## config.mk

```make
export PLATFORM = asap7
export DESIGN_NAME = i2c_slave_rx
export DESIGN_NICKNAME = d
export VERILOG_FILES = /design/src/rtl/i2c_slave_rx.sv
export SDC_FILE = /design/constraint.sdc
export NUM_CORES = 1
export LEC_CHECK = 0
export ABC_CLOCK_PERIOD_IN_PS = 370
export BUFFER_PORTS_ARGS = -buffer_cell BUFx2_ASAP7_75t_R
export CORE_MARGIN = 1.5
export CORE_UTILIZATION = 30
export CORNER = TC
export CTS_CLUSTER_SIZE = 12
export DETAILED_ROUTE_END_ITERATION = 16
export GPL_ROUTABILITY_DRIVEN = 0
export PLACE_DENSITY = 0.55
export SETUP_SLACK_MARGIN = 10.0
export SLEW_MARGIN = 10
export SYNTH_ARGS = -nofsm -noshare
export SYNTH_HDL_FRONTEND = slang
export SYNTH_SLANG_ARGS = --single-unit
```

## constraint.sdc

```tcl
# times in ps, capacitances in fF
create_clock -name clk -period 370 [get_ports clk]
set_input_delay 74 -clock clk [delete_from_list [all_inputs] [get_ports clk]]
set_output_delay 74 -clock clk [all_outputs]
set_load 10 [all_outputs]
```

## src/rtl/i2c_slave_rx.sv

```systemverilog
// i2c_slave_rx: I2C slave that acknowledges one 7-bit address and then
// either receives bytes from the master or returns bytes to it.
//
// Ports
//   clk       system clock; all state changes on its rising edge
//   reset     synchronous, active-high reset
//   scl_in    I2C clock line as seen on the bus (asynchronous)
//   sda_in    I2C data line as seen on the bus (asynchronous)
//   sda_oe    1 = pull SDA low, 0 = release (open-drain pad outside)
//   tx_data   byte returned on a master read, latched when rd_req pulses
//   rd_req    one-cycle pulse when tx_data is latched into the shifter
//   rx_data   last byte received in a master write
//   rx_valid  one-cycle pulse when rx_data updates
//   busy      high from address match until STOP, NACK or ignore
//   nack      one-cycle pulse when the master NACKs a read byte
module i2c_slave_rx #(
    parameter logic [6:0] SLAVE_ADDR = 7'h77
) (
    input  logic       clk,
    input  logic       reset,
    input  logic       scl_in,
    input  logic       sda_in,
    output logic       sda_oe,
    input  logic [7:0] tx_data,
    output logic       rd_req,
    output logic [7:0] rx_data,
    output logic       rx_valid,
    output logic       busy,
    output logic       nack
);

    typedef enum logic [2:0] {
        IDLE,
        ADDR,
        ADDR_ACK,
        WR_DATA,
        WR_ACK,
        RD_DATA,
        RD_ACK,
        IGNORE
    } state_t;

    state_t     state;
    logic       scl_s1, scl_s2, scl_d;
    logic       sda_s1, sda_s2, sda_d;
    logic [2:0] bit_cnt;
    logic [7:0] shift;
    logic       rw;
    // In ack states: 0 = waiting for the edge that opens the slot,
    // 1 = slot open (slave driving, or master ACK seen on a read).
    logic       phase;

    logic scl_rise, scl_fall, start_det, stop_det;

    // Bus events from the synchronised lines; START/STOP need SCL high
    // on both samples, so they can never coincide with an SCL edge.
    assign scl_rise  =  scl_s2 & ~scl_d;
    assign scl_fall  = ~scl_s2 &  scl_d;
    assign start_det =  scl_s2 &  scl_d &  sda_d & ~sda_s2;
    assign stop_det  =  scl_s2 &  scl_d & ~sda_d &  sda_s2;

    // Synchronisers, protocol FSM and registered outputs.
    always_ff @(posedge clk) begin
        if (reset) begin
            scl_s1   <= 1'b1;
            scl_s2   <= 1'b1;
            scl_d    <= 1'b1;
            sda_s1   <= 1'b1;
            sda_s2   <= 1'b1;
            sda_d    <= 1'b1;
            state    <= IDLE;
            bit_cnt  <= 3'd0;
            shift    <= 8'h00;
            rw       <= 1'b0;
            phase    <= 1'b0;
            sda_oe   <= 1'b0;
            rd_req   <= 1'b0;
            rx_data  <= 8'h00;
            rx_valid <= 1'b0;
            busy     <= 1'b0;
            nack     <= 1'b0;
        end else begin
            scl_s1 <= scl_in;
            scl_s2 <= scl_s1;
            scl_d  <= scl_s2;
            sda_s1 <= sda_in;
            sda_s2 <= sda_s1;
            sda_d  <= sda_s2;

            rd_req   <= 1'b0;
            rx_valid <= 1'b0;
            nack     <= 1'b0;

            if (start_det) begin
                state   <= ADDR;
                bit_cnt <= 3'd0;
                phase   <= 1'b0;
                sda_oe  <= 1'b0;
            end else if (stop_det) begin
                state   <= IDLE;
                bit_cnt <= 3'd0;
                phase   <= 1'b0;
                sda_oe  <= 1'b0;
                busy    <= 1'b0;
            end else begin
                case (state)
                    ADDR: begin
                        if (scl_rise) begin
                            shift   <= {shift[6:0], sda_s2};
                            bit_cnt <= bit_cnt + 3'd1;
                            if (bit_cnt == 3'd7) begin
                                // shift[6:0] holds address bits, sda_s2 is R/W
                                if (shift[6:0] == SLAVE_ADDR) begin
                                    state <= ADDR_ACK;
                                    rw    <= sda_s2;
                                    busy  <= 1'b1;
                                    phase <= 1'b0;
                                end else begin
                                    state <= IGNORE;
                                    busy  <= 1'b0;
                                end
                            end
                        end
                    end

                    ADDR_ACK, WR_ACK: begin
                        if (scl_fall) begin
                            if (!phase) begin
                                sda_oe <= 1'b1;
                                phase  <= 1'b1;
                            end else begin
                                phase   <= 1'b0;
                                bit_cnt <= 3'd0;
                                if (state == WR_ACK || !rw) begin
                                    state  <= WR_DATA;
                                    sda_oe <= 1'b0;
                                end else begin
                                    // Ack-ending edge also presents the MSB.
                                    state  <= RD_DATA;
                                    shift  <= tx_data;
                                    rd_req <= 1'b1;
                                    sda_oe <= ~tx_data[7];
                                end
                            end
                        end
                    end

                    WR_DATA: begin
                        if (scl_rise) begin
                            shift   <= {shift[6:0], sda_s2};
                            bit_cnt <= bit_cnt + 3'd1;
                            if (bit_cnt == 3'd7) begin
                                rx_data  <= {shift[6:0], sda_s2};
                                rx_valid <= 1'b1;
                                state    <= WR_ACK;
                                phase    <= 1'b0;
                            end
                        end
                    end

                    RD_DATA: begin
                        if (scl_rise) begin
                            bit_cnt <= bit_cnt + 3'd1;
                            if (bit_cnt == 3'd7) begin
                                state <= RD_ACK;
                                phase <= 1'b0;
                            end
                        end else if (scl_fall) begin
                            shift  <= {shift[6:0], 1'b0};
                            sda_oe <= ~shift[6];
                        end
                    end

                    RD_ACK: begin
                        if (scl_rise) begin
                            if (!sda_s2) begin
                                phase <= 1'b1;
                            end else begin
                                nack   <= 1'b1;
                                state  <= IGNORE;
                                busy   <= 1'b0;
                                sda_oe <= 1'b0;
                            end
                        end else if (scl_fall) begin
                            if (phase) begin
                                // Master ACKed: next byte starts on this edge.
                                state   <= RD_DATA;
                                phase   <= 1'b0;
                                bit_cnt <= 3'd0;
                                shift   <= tx_data;
                                rd_req  <= 1'b1;
                                sda_oe  <= ~tx_data[7];
                            end else begin
                                // Falling edge of bit 8: hand SDA to the master.
                                sda_oe <= 1'b0;
                            end
                        end
                    end

                    default: begin
                        sda_oe <= 1'b0;
                    end
                endcase
            end
        end
    end

endmodule

```

==> flow_summary.toml <==
[outcome]
status = "finished clean"

[timing]
min_period_ps = 311
max_freq_mhz = 3220
setup_tns_ps = 0
final.period_utilization = 0.840
finalSetupViolations = 0
rsz0062_at_grt = "false"
finClkSkew_ps = 6.43
slew-limit-headroom = 0.690
drv_slew = 0
finalHoldViolations = 0
worst_slew_pin_slew_ps = 99.3
hold_slack_ps = 32.0

[global_route]
use_m4 = 0.0144
top_usage_layer = "M2"
grt_util_m3 = 0.0850
grt_max_degree = 22
grtUsagem2 = 0.103
grt_pass1_vias = 1847
grt_overflow_total = 0
grt_use_total = 0.0443
grt_pass1_wl_um = 935

[critical_path]
path_cells = "BUFx3 -> NOR2x2 -> AO22x1 -> AOI221x1 -> NAND3x2 -> OR4x1 -> AND3x2"
timing.rr.start = "state[2]"
r2r_end = "state[1]"
cp_max_fo = 10
crit_buf_inv = 1
crit_required_ps = 418
critPathCaptureType = "flop"
critPathTopFamily = "simple AND/OR/NAND/NOR gates"
rr_worst_depth = 7
max_stage_delay_ps = 95
startpoint_type = "flop"
path_class = "flop to flop"
worstPathArrival_ps = 359
slowest_stage = "DFFHQNx1"
reg2reg_slack_ps = 59
worst-path-stages = 7

[route]
dr.pass1.iters = 3
drt_iter0_drc = 25
routed_wl_um = 600
wl_per_cell_um = 1.83
via_count = 2098
via_per_inst = 6.42
postRouteAntennaNets = 0
drcViolationCount = 0

[yosys]
synth.distinct_cells = 38
syn_avg_cell_area_um2 = 0.126
ys_seq_area_frac = 0.340
synthCells = 231
ys_ff_latch = 34
yosys_warnings = 1
synth_area_leader_cell = "DFFHQNx1"
yosys_most_used_dff = "DFFHQNx1"
ys_top_cells_by_area = "DFFHQNx1, NAND2x1, OA211x2"
syn_nets = 243
synth_area_um2 = 29.2
yosys.area.top_type_share = 0.340
postSynth.asyncResetShare = 0

[cts]
numCtsBuffers = 5
cts_max_path_buffers = 2
clk_pin_slew_ps = 40
cts_resized = 0
clock-root-buffer = "BUFx2"
cts_tree = "built"
clock_tree.htree_level_count = 2
cts_setup_buffers = 0
clock-sinks = 34
cts_hold_buffers = 0
clk-insertion-delay-late_ps = 55

[placement]
buffer_ports.inserted = 24
hpwlAfterDp_um = 441

[floorplanning]
die_w_um = 12.9
fp.coreArea_um2 = 95.5
rows = 36
io-pin-count = 25
die_area_um2 = 165
start_util = 0.305
die_h_um = 12.9

[pwr]
combinationalPowerShare = 0.444
p_sw_uw = 194
leakage_uw = 0.0307
sw_frac_of_total = 0.379
p_total_uw = 512
ir_drop_uv = 3500
pwr-share-clk = 0.217
p_seq_frac = 0.339
intPower_uw = 318
p_per_area_nw_per_um2 = 15500

[hold_path]
hold_depth = 2
worstHoldPathType = "input port to flop"
worstHoldStart = "reset"
min_to = "busy"

[final_layout]
final_layout_size_suffix_gt1_frac = 0.392
multiInputGateArea_um2 = 16.3
regArea_um2 = 9.91
fin_nets = 266
most-common-layout-cells = "DFFHQNx1, NAND2x1, BUFx2, INVx1, OA211x2"
mostFrequentLayoutCell = "DFFHQNx1"
area_growth_syn_to_layout_pct = 13.5
antenna_cells = 0
num-fill-cells = 465

[job]
cap_violations = 0
==> cell type report <==
type | instances | share of cell area
Multi-Input combinational cell | 156 | 0.493
Sequential cell | 34 | 0.299
Timing Repair Buffer | 28 | 0.0634
Tap cell | 72 | 0.0634
Inverter | 29 | 0.0414
Clock buffer | 7 | 0.0374
Clock inverter | 1 | 0.00220
==> synth_stat cells, types with 2 or more instances <==
cell,number
DFFHQNx1,34
INVx1,26
OR2x2,4
AO21x1,16
AND2x2,7
OR4x1,4
NAND2x1,30
OA211x2,21
INVx3,2
AND3x2,3
AND2x4,2
NAND2x2,2
BUFx2,4
BUFx6f,7
NOR2x1,12
AND4x1,2
OA21x2,14
AO32x1,3
OR3x1,7
AND3x1,12
XOR2x2,2
==> worst register-to-register path: cells and delay by family, from the launching register on <==
family                 cells  stage delay [ps]
AO/OA/AOI/OAI              2               56
buffers and inverters      1               44
flip-flops                 1               95
AND/OR/NAND/NOR            4              108
==> worst max path at each step <==
| stage | startpoint | end | slack [ps] |
|---|---|---|---|
| CTS | state[2] | state[1] | 61 |
| floorplan | state[1] | state[1] | 94 |
| detailed placement | state[2] | state[1] | 60 |
| global placement | state[2] | state[1] | 64 |
| finish | state[2] | state[1] | 59 |
| global route | state[2] | state[1] | 51 |
==> metal layers <==
metal | vias up | routed length, um
M5 | 0 | 18
M4 | 21 | 44
M3 | 119 | 281
M1 | 841 | -
M6 | 0 | 0
M7 | - | 0
M2 | 1117 | 254
==> kinds of logic after synthesis <==
group | after synthesis | synth area share
xor+xnor | 3 | 0.0170
simple gates | 90 | 0.300
buf+inv | 41 | 0.101
flops | 34 | 0.340
compound gates | 63 | 0.242
==> power groups by stage <==
stage          registers [uW]  logic [uW]  clock network, uW
2_1_floorplan             168         234                  0
3_3_place_gp              179         226                  0
3_5_place_dp              179         225                  0
4_1_cts                   174         226                113
5_1_grt                   176         238                115
6_report                  174         227                111
==> flip-flops by register name, summed over array words and instances, names as in the netlist <==
| signal | count |
|---|---|
| scl_s1 | 1 |
| rx_data | 8 |
| rx_valid | 1 |
| rw | 1 |
| shift | 7 |
| sda_s2 | 1 |
| bit_cnt | 3 |
| rd_req | 1 |
| nack | 1 |
| sda_oe | 1 |
| state | 3 |
| busy | 1 |
| phase | 1 |
| scl_d | 1 |
| scl_s2 | 1 |
| sda_s1 | 1 |
| sda_d | 1 |
==> stage by stage <==
stage | area, um2 | worst slack (ps) | util | std cells
2_1_floorplan | 29.2 | 94.3 | - | 231
3_3_place_gp | 31.8 | 64.3 | 0.333 | 319
3_5_place_dp | 31.8 | 60.5 | 0.333 | 319
4_1_cts | 33.1 | 61.2 | 0.347 | 327
5_1_grt | 33.1 | 51.1 | 0.347 | 327
6_report | 33.1 | 59.1 | 0.347 | 327
(Power assumes the default switching activity.)
